<file path="src/rtl/tx_byte_queue_if.sv">
// Write port, status flags and transmitter START/BUSY/DATA handshake of the tx byte queue.
interface tx_byte_queue_if #(
    parameter int ADDR_W = 4
);
    logic              wr_en;
    logic [7:0]        wr_data;
    logic              full;
    logic              empty;
    logic [ADDR_W:0]   count;
    logic              overflow;
    logic              clr_ovf;
    logic              tx_busy;
    logic              tx_start;
    logic [7:0]        tx_data;

    modport master (
        output wr_en, wr_data, clr_ovf, tx_busy,
        input  full, empty, count, overflow, tx_start, tx_data
    );

    modport slave (
        input  wr_en, wr_data, clr_ovf, tx_busy,
        output full, empty, count, overflow, tx_start, tx_data
    );
endinterface

</file>
<file path="src/rtl/tx_byte_queue.sv">
// Byte FIFO feeding the UART transmitter one frame at a time via a START/BUSY handshake.
//   state     | meaning
//   S_IDLE    | waiting for a queued byte and an idle transmitter; pops on exit
//   S_START   | TX_START pulse cycle
//   S_WAIT_HI | waiting for the transmitter to raise BUSY
//   S_WAIT_LO | frame on the line, waiting for BUSY to drop
module tx_byte_queue #(
    parameter int DEPTH  = 16,
    parameter int ADDR_W = 4
) (
    input  logic             i_clk,
    input  logic             i_rst,
    tx_byte_queue_if.slave   io_q
);
    typedef enum logic [1:0] {
        S_IDLE    = 2'd0,
        S_START   = 2'd1,
        S_WAIT_HI = 2'd2,
        S_WAIT_LO = 2'd3
    } state_t;

    localparam logic [ADDR_W:0] C_DEPTH = (ADDR_W+1)'(DEPTH);

    logic [7:0]        r_mem [DEPTH];
    logic [ADDR_W-1:0] r_wr_ptr;
    logic [ADDR_W-1:0] r_rd_ptr;
    logic [ADDR_W:0]   r_count;
    logic              r_overflow;
    logic              r_tx_start;
    logic [7:0]        r_tx_data;
    state_t            r_state;
    state_t            w_state_nxt;
    logic              w_pop;
    logic              w_push;
    logic              w_full;
    logic              w_empty;

    assign w_full  = (r_count == C_DEPTH);
    assign w_empty = (r_count == '0);
    assign w_push  = io_q.wr_en && !w_full;

    always_comb begin
        w_state_nxt = r_state;
        w_pop       = 1'b0;
        case (r_state)
            S_IDLE: begin
                // BUSY may still be high from a frame started before a reset
                if (!w_empty && !io_q.tx_busy) begin
                    w_pop       = 1'b1;
                    w_state_nxt = S_START;
                end
            end
            S_START:   w_state_nxt = S_WAIT_HI;
            S_WAIT_HI: if (io_q.tx_busy)  w_state_nxt = S_WAIT_LO;
            S_WAIT_LO: if (!io_q.tx_busy) w_state_nxt = S_IDLE;
            default:   w_state_nxt = S_IDLE;
        endcase
    end

    always_ff @(posedge i_clk or posedge i_rst) begin
        if (i_rst) begin
            r_state <= S_IDLE;
        end else begin
            r_state <= w_state_nxt;
        end
    end

    always_ff @(posedge i_clk) begin
        if (w_push) begin
            r_mem[r_wr_ptr] <= io_q.wr_data;
        end
    end

    always_ff @(posedge i_clk or posedge i_rst) begin
        if (i_rst) begin
            r_wr_ptr   <= '0;
            r_rd_ptr   <= '0;
            r_count    <= '0;
            r_overflow <= 1'b0;
            r_tx_start <= 1'b0;
            r_tx_data  <= 8'h00;
        end else begin
            r_tx_start <= w_pop;
            if (w_push) begin
                r_wr_ptr <= r_wr_ptr + ADDR_W'(1);
            end
            if (w_pop) begin
                r_tx_data <= r_mem[r_rd_ptr];
                r_rd_ptr  <= r_rd_ptr + ADDR_W'(1);
            end
            case ({w_push, w_pop})
                2'b10:   r_count <= r_count + (ADDR_W+1)'(1);
                2'b01:   r_count <= r_count - (ADDR_W+1)'(1);
                default: r_count <= r_count;
            endcase
            if (io_q.wr_en && w_full) begin
                r_overflow <= 1'b1;
            end else if (io_q.clr_ovf) begin
                r_overflow <= 1'b0;
            end
        end
    end

    assign io_q.full     = w_full;
    assign io_q.empty    = w_empty;
    assign io_q.count    = r_count;
    assign io_q.overflow = r_overflow;
    assign io_q.tx_start = r_tx_start;
    assign io_q.tx_data  = r_tx_data;
endmodule

</file>
<file path="src/flat_wrapper.sv">
// flat-port wrapper written by rule: the top's interface ports become plain ports
module tx_byte_queue_flat 
#(
    parameter int DEPTH  = 16,
    parameter int ADDR_W = 4
)
  (i_clk, i_rst, io_q_wr_en, io_q_wr_data, io_q_clr_ovf, io_q_tx_busy, io_q_full, io_q_empty, io_q_count, io_q_overflow, io_q_tx_start, io_q_tx_data);
  tx_byte_queue_if #(.ADDR_W(ADDR_W)) io_q_i ();
  input  logic i_clk;
  input  logic i_rst;
  input wire logic [$bits(io_q_i.wr_en)-1:0] io_q_wr_en;
  input wire logic [$bits(io_q_i.wr_data)-1:0] io_q_wr_data;
  input wire logic [$bits(io_q_i.clr_ovf)-1:0] io_q_clr_ovf;
  input wire logic [$bits(io_q_i.tx_busy)-1:0] io_q_tx_busy;
  output wire logic [$bits(io_q_i.full)-1:0] io_q_full;
  output wire logic [$bits(io_q_i.empty)-1:0] io_q_empty;
  output wire logic [$bits(io_q_i.count)-1:0] io_q_count;
  output wire logic [$bits(io_q_i.overflow)-1:0] io_q_overflow;
  output wire logic [$bits(io_q_i.tx_start)-1:0] io_q_tx_start;
  output wire logic [$bits(io_q_i.tx_data)-1:0] io_q_tx_data;
  assign io_q_i.wr_en = io_q_wr_en;
  assign io_q_i.wr_data = io_q_wr_data;
  assign io_q_i.clr_ovf = io_q_clr_ovf;
  assign io_q_i.tx_busy = io_q_tx_busy;
  assign io_q_full = io_q_i.full;
  assign io_q_empty = io_q_i.empty;
  assign io_q_count = io_q_i.count;
  assign io_q_overflow = io_q_i.overflow;
  assign io_q_tx_start = io_q_i.tx_start;
  assign io_q_tx_data = io_q_i.tx_data;
  tx_byte_queue #(.DEPTH(DEPTH), .ADDR_W(ADDR_W)) u_core (.i_clk(i_clk), .i_rst(i_rst), .io_q(io_q_i));
endmodule
</file>
<file path="config.mk">
export PLATFORM = asap7
export DESIGN_NAME = tx_byte_queue_flat
export DESIGN_NICKNAME = d
export VERILOG_FILES = /design/src/rtl/tx_byte_queue_if.sv /design/src/rtl/tx_byte_queue.sv /design/src/flat_wrapper.sv
export SDC_FILE = /design/constraint.sdc
export NUM_CORES = 1
export LEC_CHECK = 0
export BUFFER_PORTS_ARGS = -buffer_cell BUFx2_ASAP7_75t_R
export CORE_MARGIN = 2
export CORE_UTILIZATION = 31
export CORNER = BC
export CTS_CLUSTER_DIAMETER = 40
export DETAILED_ROUTE_END_ITERATION = 6
export SLEW_MARGIN = 20
export SYNTH_ARGS = -nofsm -noshare
export SYNTH_HDL_FRONTEND = slang
export SYNTH_SLANG_ARGS = --single-unit
</file>
<file path="constraint.sdc">
# times in ps, capacitances in fF
create_clock -name i_clk -period 535 [get_ports i_clk]
set_input_delay 107 -clock i_clk [delete_from_list [all_inputs] [get_ports i_clk]]
set_output_delay 107 -clock i_clk [all_outputs]
set_load 0.5 [all_outputs]
</file>
==> Word level (Yosys, flattened, before mapping) <==
Memories as Yosys holds them, arrays and structs flattened. A register that Yosys moved wholly into a read port is not among the register bits.
Index checks and enable logic that the tools add are counted.
{ "totals": {"ff_bits": 17, "ram_bits": 128, "inputBits": 13, "output_inout_bits": 17, "word_cells": 42, "mem_count": 1} }
{ "memory_table": {"columns": ["memory", "words", "word_bits", "rd", "rd_clocked_by_memory_dff", "write_ports", "line", "rtl"], "rows": [
  ["u_core.r_mem", 16, 8, 1, 1, 1, "tx_byte_queue.sv:24", "logic [7:0] r_mem [DEPTH];"]
]} }
{ "op_classes": {"addsub": 4, "n_eq_ne": 9, "n_mux": 11, "reduce_logical": 11} }
{ "op_table": {"columns": ["op", "n"], "rows": [
  ["case mux 5 bit (2 select lines)", 1],
  ["adder 4 x 1 -> 4 bit (second input constant)", 2],
  ["case mux 2 bit (4 select lines)", 1],
  ["equality test 2 bit (second input constant)", 3],
  ["two-way mux 1 bit", 6],
  ["two-way mux 2 bit", 3],
  ["adder 5 x 1 -> 5 bit (second input constant)", 1],
  ["equality test 5 bit (second input constant)", 1],
  ["zero test 5 bit", 1],
  ["subtractor 5 x 1 -> 5 bit (second input constant)", 1],
  ["equality test 2 x 1 -> 1 bit (second input constant)", 2],
  ["inequality test 2 bit (second input constant)", 2],
  ["nonzero test 2 bit", 2],
  ["logical AND 1 bit", 3],
  ["zero test 1 bit", 3],
  ["AND reduction 3 bit", 1],
  ["zero test 2 bit", 1],
  ["inequality test 2 x 1 -> 1 bit (second input constant)", 1]
]} }

==> Longest topological paths before layout <==
Gate-level depths: netlist (run 1).
{ "depth": {"depth_word": 7, "mapped_depth": 11, "mapped_depth_nobuf": 11} }

==> Least setup slack after synthesis (run 1) <==
No wires, ideal clock.
{ "synth_timing": {"kind": "input-to-reg", "start": "in io_q_tx_busy", "end": "reg u_core.r_count[3] (netlist: u_core.io_q.count[3])", "setup_time_ps": 14.7, "t_arrival_ps": 277.9, "required_time_ps": 520.3, "path_slack_ps": 242.4, "path_stages": 10, "path_buffers": 0, "path_cell_list": "OR3x1 INVx1 AND2x2 FAx1 INVx1 FAx1 INVx1 AND3x1 AO21x1 XNOR2x2"} }
{ "synth_between": {"elab_chain_cells": 6, "elab_cells_between_ends": 8, "cone_classes": "eq/ne: 2; mux: 3; reduce/logical: 3"} }
{ "synth_rtl": {"columns": ["element", "line", "rtl"], "rows": [
  ["from (decl)", "flat_wrapper.sv:14", "input wire logic [$bits(io_q_i.tx_busy)-1:0] io_q_tx_busy;"],
  ["zero test 1 bit (*)", "tx_byte_queue.sv:48", "if (!w_empty && !io_q.tx_busy) begin"],
  ["logical AND 1 bit (*)", "tx_byte_queue.sv:48", null],
  ["two-way mux 1 bit (*)", "tx_byte_queue.sv:48", null],
  ["two-way mux 1 bit (*)", "tx_byte_queue.sv:45", "case (r_state)"],
  ["equality test 2 x 1 -> 1 bit or equality test 2 bit (tied branches)", "tx_byte_queue.sv:91", "case ({w_push, w_pop})"],
  ["case mux 5 bit (2 select lines) or nonzero test 2 bit (tied branches)", null, null],
  ["to (signal assigned)", "tx_byte_queue.sv:92", "2'b10: r_count <= r_count + (ADDR_W+1)'(1);"],
  ["to (signal assigned)", "tx_byte_queue.sv:93", "2'b01: r_count <= r_count - (ADDR_W+1)'(1);"],
  ["to (signal assigned)", "tx_byte_queue.sv:94", "default: r_count <= r_count;"],
  ["to (decl)", "tx_byte_queue.sv:27", "logic [ADDR_W:0] r_count;"]
]} }
Every way passes the cells marked *; elsewhere a longest branch is shown, timed or not.
A chain may end at the register's enable or synchronous reset.

==> Worst setup path in the final report (run 1) <==
{ "layout_timing": {"start": "reg u_core.r_count[3] (netlist: u_core.io_q.count[3])", "end": "reg u_core.r_count[3] (netlist: u_core.io_q.count[3])"} }
{ "layout_between": {"elab_chain_cells": 7, "elab_cells_between_ends": 14, "cone_classes": "add/sub: 2; eq/ne: 3; mux: 3; reduce/logical: 6"} }
{ "layout_rtl": {"columns": ["element", "line", "rtl"], "rows": [
  ["zero test 5 bit", "tx_byte_queue.sv:39", "assign w_empty = (r_count == '0);"],
  ["zero test 1 bit", "tx_byte_queue.sv:48", null],
  ["logical AND 1 bit", "tx_byte_queue.sv:48", null],
  ["two-way mux 1 bit", "tx_byte_queue.sv:48", null],
  ["two-way mux 1 bit", "tx_byte_queue.sv:45", null],
  ["equality test 2 x 1 -> 1 bit or equality test 2 bit (tied branches)", "tx_byte_queue.sv:91", null],
  ["case mux 5 bit (2 select lines) or nonzero test 2 bit (tied branches)", null, null]
]} }
Parallel ways exist; a longest one is shown, timed or not.

==> flow_metrics.tcl, run 1 <==
set metrics [dict create \
    cts.reportedPaths.clkPinSlew_ps 14 \
    viasPerCell 7.06 \
    drive_gt1_share_pct 23.1 \
    synth_area_leaders "DFFHQNx1 36%, AO21x1 14%, NOR2x1 11%, DFFASRHQNx1 9.1%, AND2x2 4.8%" \
    yosysUniqueCellTypes 31 \
    synth_seq_cells 153 \
    multi_input_area_sq_um 49.6 \
    power_per_cell_area_nw_per_um2 22300 \
    fmax_mhz 3280 \
    die_w_um 22.3 \
    worstHoldPathType "flip-flop to flip-flop" \
    core.rowCount 67 \
    synth.most_common_cell "AO21x1" \
    start_util_pct 31.5 \
    leakage_nw 61.8 \
    cap_violations 0 \
    syn_inst 765 \
    crit_type "flip-flop to flip-flop" \
    cp_data_required_time_ps 586 \
    place_congestion 0.543 \
    first_pass_iters 4 \
    num_antenna_cells 0 \
    grt_usage_pct 5.00 \
    cp-end-kind "flip-flop" \
    wl_per_cell_um 2.22 \
    fin_cells 925 \
    async_flop_share_pct 16.3 \
    portBuffers 29 \
    ant_nets 0 \
    synth_common_cells "169 x AO21x1, 128 x DFFHQNx1, 125 x NOR2x1, 57 x AND2x2, 46 x INVx1" \
    initialDrtViolationCount 159 \
    post-route-min-period_ps 305 \
    fin_area_sq_um 111 \
    dr_wl_m4_um 127 \
    cp_slowest_stage_delay_ps 56 \
    drcViolationCount 0 \
    htreeDepth 4 \
    wl_m2_um 930 \
    cts-buffers-inserted 17 \
    wl_m3_um 967 \
    worstSkewPairLatency_ps 65 \
    grt_pass1_wl_um 3180 \
    syn_area_sq_um 104 \
    pre_cts_slack_ps 194 \
    grt_max_degree 84 \
    synth_top_cell_area_share_pct 36.0 \
    path_max_fanout 13 \
    cp.arrival_ps 355 \
    setup_slack_ps 230 \
    clock-skew-final_ps 6.26 \
    wl_um 2050 \
    path_buf_inv 3 \
    cts_tree "done" \
    worst_hold_slack_ps 44.9 \
    root_buffer "BUFx4" \
    io_pins 30 \
    crit_slowest_cell "DFFASRHQNx1" \
    postCtsHoldBufs 0 \
    placed_cells 895 \
    setup_viol 0 \
    clockBufferDepth 2 \
    ys.flop_type "DFFHQNx1" \
    rsz0062_at_grt "no" \
    tns_ps 0 \
    die_height_um 22.3 \
    finalHoldViolations 0 \
    hpwl_um 1280 \
    critical_path.cell_chain "AND5x1 -> OR3x1 -> INVx1 -> AND2x2 -> FAx1 -> INVx1 -> FAx1 -> INVx1 -> AND3x1 -> AO21x1 -> XNOR2x2" \
    grt-ovfl-total 0 \
    cts_sinks 153 \
    num-nets-final 795 \
    yosys.area.top_type "DFFHQNx1" \
    yosysWarnings 1 \
    synth_area_per_cell_sq_um 0.135 \
    grt_pass1_vias 5858 \
    core_sq_um 329 \
    dpl-instance-area_sq_um 106 \
    cp-start-kind "flip-flop" \
    crit_top_cell "INVx1" \
    slew_headroom_pct 45.8 \
    postCtsSetupBuffers 0 \
    status "finished clean" \
    die_area_sq_um 497 \
    seq_area_frac_synth_pct 45.2 \
    vias 6527 \
    min_period_over_period_pct 57.0 \
    worst_slew_pin_slew_ps 173 \
    post_cts_resize_count 0 \
    cp_top_family "simple AND/OR/NAND/NOR gates" \
    fill_cells 1559 \
    area_growth_syn_to_layout_pct 6.84 \
    ir_worst_vdd_mv 4.18 \
    drv_slew 0 \
    seq_area_sq_um 46.8 \
]
-- final timing paths --
check / slack, ps / cells past startpoint / to / startpoint
max: 230 / 11 / u_core.io_q.count[3]$_DFFE_PP0P_ / u_core.io_q.count[3]$_DFFE_PP0P_
min: 45 / 2 / u_core.r_mem[9][1]$_DFFE_PP_ / u_core.r_mem[9][1]$_DFFE_PP_
max reg2reg: 230 / 11 / u_core.io_q.count[3]$_DFFE_PP0P_ / u_core.io_q.count[3]$_DFFE_PP0P_
min reg2reg: 45 / 2 / u_core.r_mem[9][1]$_DFFE_PP_ / u_core.r_mem[9][1]$_DFFE_PP_
max in group asynchronous: 418 / 2 / u_core.io_q.tx_data[5]$_DFFE_PP0P_ / i_rst
min in group asynchronous: 82 / 2 / u_core.io_q.tx_start$_DFF_PP0_ / i_rst
-- worst reg2reg max path, stage by stage, from the launching register on --
cell and delay, ps:
DFFASRHQNx1 56, AND5x1 30, OR3x1 46, INVx1 21, AND2x2 24, FAx1 22, INVx1 15, FAx1 18
INVx1 10, AND3x1 18, AO21x1 13, XNOR2x2 21
-- registers in the layout (all words and copies together) (netlist names) --
register and flops:
u_core.r_mem 128, u_core.io_q.tx_data 8, u_core.io_q.count 5, u_core.r_rd_ptr 4
u_core.r_wr_ptr 4, u_core.r_state 2, u_core.io_q.overflow 1, u_core.io_q.tx_start 1
-- cells by family after synthesis --
logic type,Yosys count,synth area share [%]
adders and majority gates,2,0.394
buffers and inverters,107,6.91
xor gates and xnor gates,9,1.39
DFF,153,45.2
and+or+nand+nor,250,22.9
other,1,0.0422
AOI/OAI and AO/OA,243,23.2
-- routing by layer --
metal / track usage [%] / part of all wire (%)
M2: 12.1 / 45
M3: 9.66 / 47
M4: 1.41 / 6.2
M5: 1.02 / 1.3
M6: 0 / 0
M7: 0 / 0
-- stage by stage --
step                power [mW]  utilization [%]
finish                    2.47             33.6
global route              2.56             33.6
CTS                       2.48             33.6
detailed placement        2.09             32.2
global placement          2.09             32.2
floorplan                 1.99                -
-- power by group --
group / switching (mW) / total [mW] / internal [mW] / leakage [nW]
clock network: 0.168 / 0.392 / 0.224 / 4.33
registers: 0.200 / 1.04 / 0.843 / 22.3
logic: 0.455 / 1.04 / 0.581 / 35.1
total: 0.823 / 2.47 / 1.65 / 61.8
-- layout make-up --
| type | count | area share [%] |
|---|---|---|
| Timing Repair Buffer | 32 | 2.20 |
| Sequential cell | 153 | 42.3 |
| Inverter | 47 | 1.87 |
| Tie cell | 25 | 0.987 |
| Clock inverter | 6 | 0.448 |
| Clock buffer | 24 | 3.87 |
| Tap cell | 134 | 3.53 |
| Multi-Input combinational cell | 504 | 44.8 |
-- placed cells by master, fill, tap and decap left out, types with 25 or more instances in the layout --
cell type / Yosys / routed
AO21x1: 169 / 169
DFFHQNx1: 128 / 128
NOR2x1: 125 / 125
AND2x2: 57 / 57
INVx1: 46 / 46
BUFx2: 43 / 32
NAND2x1: 27 / 27
DFFASRHQNx1: 25 / 25
TIEHIx1: 1 / 25
Power figures use the tool's default switching activity.
==> run 2, diff against run 1 <==
clock period = 317 ps   (was 535 ps; I/O delays follow)
==> flow_metrics.tcl, run 2 (same netlist as run 1, synthesis figures left out) <==
set metrics [dict create \
    status "finished clean" \
    switching_share_pct 33.0 \
    clkPwrFrac_pct 17.5 \
    power.switching_mw 1.41 \
    htreeDepth 4 \
    path_max_fanout 6 \
    leakage_nw 63.0 \
    drcViolationCount 0 \
    start_util_pct 31.5 \
    num_antenna_cells 0 \
    vias 6508 \
    worstSkewPairLatency_ps 63 \
    worstHoldPathType "input pin to flip-flop" \
    min_period_over_period_pct 84.1 \
    die_height_um 22.3 \
    wl_um 2070 \
    core_sq_um 329 \
    crit_type "flip-flop to flip-flop" \
    clock-skew-final_ps 4.10 \
    clockBufferDepth 2 \
    cp_slowest_stage_delay_ps 55 \
    grt_pass1_wl_um 3170 \
    core.rowCount 67 \
    rsz0062_at_grt "no" \
    cp-start-kind "flip-flop" \
    cts-buffers-inserted 17 \
    wl_per_cell_um 2.22 \
    die_w_um 22.3 \
    grt-ovfl-total 0 \
    postCtsHoldBufs 0 \
    placed_cells 901 \
    drive_gt1_share_pct 23.9 \
    num-nets-final 801 \
    tns_ps 0 \
    area_growth_syn_to_layout_pct 8.06 \
    ir_worst_vdd_mv 7.39 \
    fmax_mhz 3750 \
    setup_viol 0 \
    crit_top_cell "INVx1" \
    postCtsSetupBuffers 0 \
    grt_usage_pct 4.97 \
    first_pass_iters 7 \
    path_buf_inv 3 \
    power_per_cell_area_nw_per_um2 38000 \
    mostFrequentLayoutCell "AO21x1" \
    post_cts_resize_count 0 \
    initialDrtViolationCount 135 \
    post-route-min-period_ps 267 \
    viasPerCell 6.98 \
    io_pins 30 \
    cts.reportedPaths.clkPinSlew_ps 14 \
    worst_slew_pin_slew_ps 168 \
    critical_path.cell_chain "AND5x1 -> OR3x1 -> INVx1 -> AND2x2 -> FAx1 -> INVx1 -> FAx1 -> INVx1 -> AND3x1 -> AO21x1 -> XNOR2x2" \
    combPwrFrac_pct 41.4 \
    fin_cells 933 \
    finalHoldViolations 0 \
    power.internal_mw 2.85 \
    place_congestion 0.542 \
    grt_max_degree 51 \
    drv_slew 0 \
    cp_top_family "simple AND/OR/NAND/NOR gates" \
    cts_sinks 153 \
    cp.arrival_ps 316 \
    root_buffer "BUFx4" \
    largest_register "u_core.r_mem" \
    hpwl_um 1310 \
    crit_slowest_cell "DFFASRHQNx1" \
    slew_headroom_pct 47.4 \
    cap_violations 0 \
    ant_nets 0 \
    cp-end-kind "flip-flop" \
    die_area_sq_um 497 \
    cp_data_required_time_ps 367 \
    grt_pass1_vias 5873 \
    layout_common_cells "169 x AO21x1, 128 x DFFHQNx1, 125 x NOR2x1" \
    cts_tree "done" \
    p_seq_share_pct 41.1 \
    largest_register_ffs 128 \
    worst_hold_slack_ps 14.1 \
    portBuffers 29 \
]
-- run 2: cell count changes in the layout (fill, tap and decap cells not counted) --
| cell | before | now |
|---|---|---|
| BUFx24 | 0 | 1 |
| BUFx12 | 2 | 3 |
| BUFx3 | 2 | 8 |
| BUFx4 | 1 | 2 |
| BUFx2 | 32 | 30 |
| INVx6 | 0 | 1 |
-- run 2: worst paths after layout --
check / end / cells after the start / slack, ps / start
min in group asynchronous: u_core.io_q.tx_start$_DFF_PP0_ / 2 / 42 / i_rst
min reg2reg: u_core.r_mem[9][0]$_DFFE_PP_ / 2 / 45 / u_core.r_mem[9][0]$_DFFE_PP_
max reg2reg: u_core.io_q.count[3]$_DFFE_PP0P_ / 11 / 50 / u_core.io_q.count[3]$_DFFE_PP0P_
max: u_core.io_q.count[3]$_DFFE_PP0P_ / 11 / 50 / u_core.io_q.count[3]$_DFFE_PP0P_
min: u_core.r_state[0]$_DFFE_PP0P_ / 2 / 14 / io_q_tx_busy
max in group asynchronous: u_core.r_rd_ptr[2]$_DFFE_PP0P_ / 2 / 245 / i_rst
-- run 2: cell type report --
type | count | area [sq um]
clock inverter | 7 | 0.612
timing repair buffer | 38 | 2.96
tap | 134 | 3.91
tie | 25 | 1.09
multi-input combinational | 504 | 49.6
clock buffer | 25 | 4.91
inverter | 47 | 2.07
sequential | 153 | 46.8
fill | 1533 | 217
-- run 2: power groups by stage --
stage | sequential [mW] | combinational [mW] | clock [mW]
floorplan | 1.70 | 1.65 | 0
global placement | 1.77 | 1.76 | 0
detailed placement | 1.77 | 1.76 | 0
CTS | 1.75 | 1.77 | 0.751
global route | 1.77 | 1.85 | 0.770
finish | 1.75 | 1.76 | 0.744
-- run 2: worst register-to-register path, stage by stage (launching register included) --
cell	delay (ps)
DFFASRHQNx1	55
AND5x1	30
OR3x1	23
INVx1	10
AND2x2	23
FAx1	22
INVx1	15
FAx1	18
INVx1	9
AND3x1	17
AO21x1	13
XNOR2x2	21
-- run 2: routing by layer --
metal	wire length, um	global-route usage [%]	share of wire, %
M2	913	11.9	44
M3	977	9.79	47
M4	152	1.55	7.4
M5	24	0.812	1.2
M6	0	0	0
M7	0	0	0
-- run 2: through the flow --
stage               total power, mW  util, %  setup slack, ps  cell area, sq um
floorplan                      3.36        -             51.8               105
global placement               3.53     32.3             53.7               106
detailed placement             3.54     32.3             50.9               106
CTS                            4.27     34.0             49.5               112
global route                   4.40     34.0             36.6               112
finish                         4.26     34.0             50.2               112
==> run 3, diff against run 2 <==
clock period = 210 ps   (was 317 ps; I/O delays follow)
==> flow_metrics.tcl, run 3 (same netlist as run 1, synthesis figures left out) <==
set metrics [dict create \
    status "finished, violations left" \
    violations "setup timing" \
    crit_type "flip-flop to flip-flop" \
    power.switching_mw 2.32 \
    root_buffer "BUFx4" \
    portBuffers 29 \
    grt_pass1_vias 6289 \
    largest_register "u_core.r_mem" \
    post-route-min-period_ps 242 \
    cp-start-kind "flip-flop" \
    wl_m2_um 1050 \
    p_seq_share_pct 37.8 \
    fill_cells 1555 \
    wl_per_cell_um 2.33 \
    core.rowCount 67 \
    die_height_um 22.3 \
    layout_common_cells "169 x AO21x1, 128 x DFFHQNx1, 95 x NOR2x1" \
    place_congestion 0.538 \
    finalHoldViolations 0 \
    p_total_mw 6.99 \
    ir_worst_vdd_mv 13.2 \
    cts_tree "done" \
    switching_share_pct 33.2 \
    wl_m3_um 1090 \
    clkPwrFrac_pct 18.2 \
    cts-buffers-inserted 17 \
    combPwrFrac_pct 44.0 \
    cp_data_required_time_ps 261 \
    cts.reportedPaths.clkPinSlew_ps 13 \
    rsz0062_at_grt "yes" \
    drive_gt1_share_pct 35.7 \
    drv_slew 0 \
    fmax_mhz 4130 \
    final_util_pct 38.2 \
    leakage_nw 78.0 \
    hpwl_um 1410 \
    start_util_pct 31.5 \
    num_antenna_cells 0 \
    cap_violations 0 \
    fin_cells 1017 \
    setup_viol 142 \
    drcViolationCount 0 \
    path_max_fanout 3 \
    area_growth_syn_to_layout_pct 21.3 \
    power_per_cell_area_nw_per_um2 55600 \
    grt-ovfl-total 0 \
    first_pass_iters 4 \
    initialDrtViolationCount 184 \
    die_w_um 22.3 \
    cp.arrival_ps 293 \
    grt_max_degree 51 \
    placed_cells 954 \
    worstSkewPairLatency_ps 63 \
    grt_pass1_wl_um 3330 \
    cts_sinks 153 \
    setup_slack_ps -32.1 \
    dr_wl_m4_um 200 \
    grt_usage_pct 5.20 \
    mostFrequentLayoutCell "AO21x1" \
    htreeDepth 4 \
    clockBufferDepth 2 \
    worst_slew_pin_slew_ps 130 \
    core_sq_um 329 \
    io_pins 30 \
    wl_um 2370 \
    slew_headroom_pct 59.3 \
    die_area_sq_um 497 \
    pre_cts_slack_ps -34.3 \
    ant_nets 0 \
    viasPerCell 6.98 \
    cp-end-kind "flip-flop" \
    clock-skew-final_ps 3.84 \
    power.internal_mw 4.67 \
    num-nets-final 885 \
    vias 7094 \
    worstHoldPathType "input pin to flip-flop" \
    min_period_over_period_pct 115 \
    largest_register_ffs 128 \
]
run 3: final timing paths:
path,start,endpoint,slack [ps],depth (start not counted)
setup reg to reg,u_core.io_q.count[3]$_DFFE_PP0P_,u_core.io_q.count[3]$_DFFE_PP0P_,-32,11
hold reg to reg,u_core.r_mem[9][0]$_DFFE_PP_,u_core.r_mem[9][0]$_DFFE_PP_,45,2
hold / removal,io_q_tx_busy,u_core.r_state[0]$_DFFE_PP0P_,4,3
max in group asynchronous,i_rst,u_core.r_rd_ptr[3]$_DFFE_PP0P_,174,4
min in group asynchronous,i_rst,u_core.r_state[0]$_DFFE_PP0P_,10,4
setup / recovery,u_core.io_q.count[3]$_DFFE_PP0P_,u_core.io_q.count[3]$_DFFE_PP0P_,-32,11
run 3: layout make-up:
type | count | area, sq um | share of cell area (%)
clock buffer | 22 | 5.35 | 4.26
timing repair buffer | 122 | 12.8 | 10.2
inverter | 47 | 2.11 | 1.68
tie | 25 | 1.09 | 0.870
multi-input combinational | 504 | 52.0 | 41.4
clock inverter | 10 | 1.65 | 1.31
tap | 134 | 3.91 | 3.11
sequential | 153 | 46.8 | 37.2
run 3: power groups by stage:
stage	logic (mW)	clock network, mW	registers (mW)
final	3.08	1.27	2.64
after global placement	2.88	0	2.63
after CTS	2.94	1.28	2.60
after floorplan	2.50	0	2.57
after detailed placement	2.90	0	2.62
after global routing	3.21	1.32	2.68
run 3: layer usage:
| layer | part of all wire [%] | vias up | track usage, % |
|---|---|---|---|
| M4 | 8.4 | 30 | 1.40 |
| M7 | 0 | - | 0 |
| M2 | 44 | 3964 | 12.9 |
| M5 | 1.1 | 0 | 0.939 |
| M3 | 46 | 341 | 9.95 |
| M6 | 0 | 0 | 0 |
| M1 | - | 2759 | - |
run 3: repair_timing:
item	CTS	global route
endpoints found under the hold margin	1	3
pin swaps	11	6
gates resized for setup	11	80
setup endpoints to repair	20	135
hold buffers	2	1
cloned	3	15
setup buffers	7	4
run 3: through the flow:
stage,instance area [sq um],TNS (ps),hold WS (ps)
floorplan,105,-110,43.3
global placement,112,-159,44.6
detailed placement,112,-178,44.3
CTS,121,-716,1.15
global route,126,-2438,1.73
finish,126,-1724,4.24
run 3: worst max-delay path, stage by stage, from the launching register on:
cell and delay (ps):
DFFASRHQNx1 46, AND5x1 33, OR3x1 18, INVx2 7, AND2x4 14, FAx1 19, INVx1 13, FAx1 21
INVx1 9, AND3x1 12, AO21x1 16, XNOR2x2 20
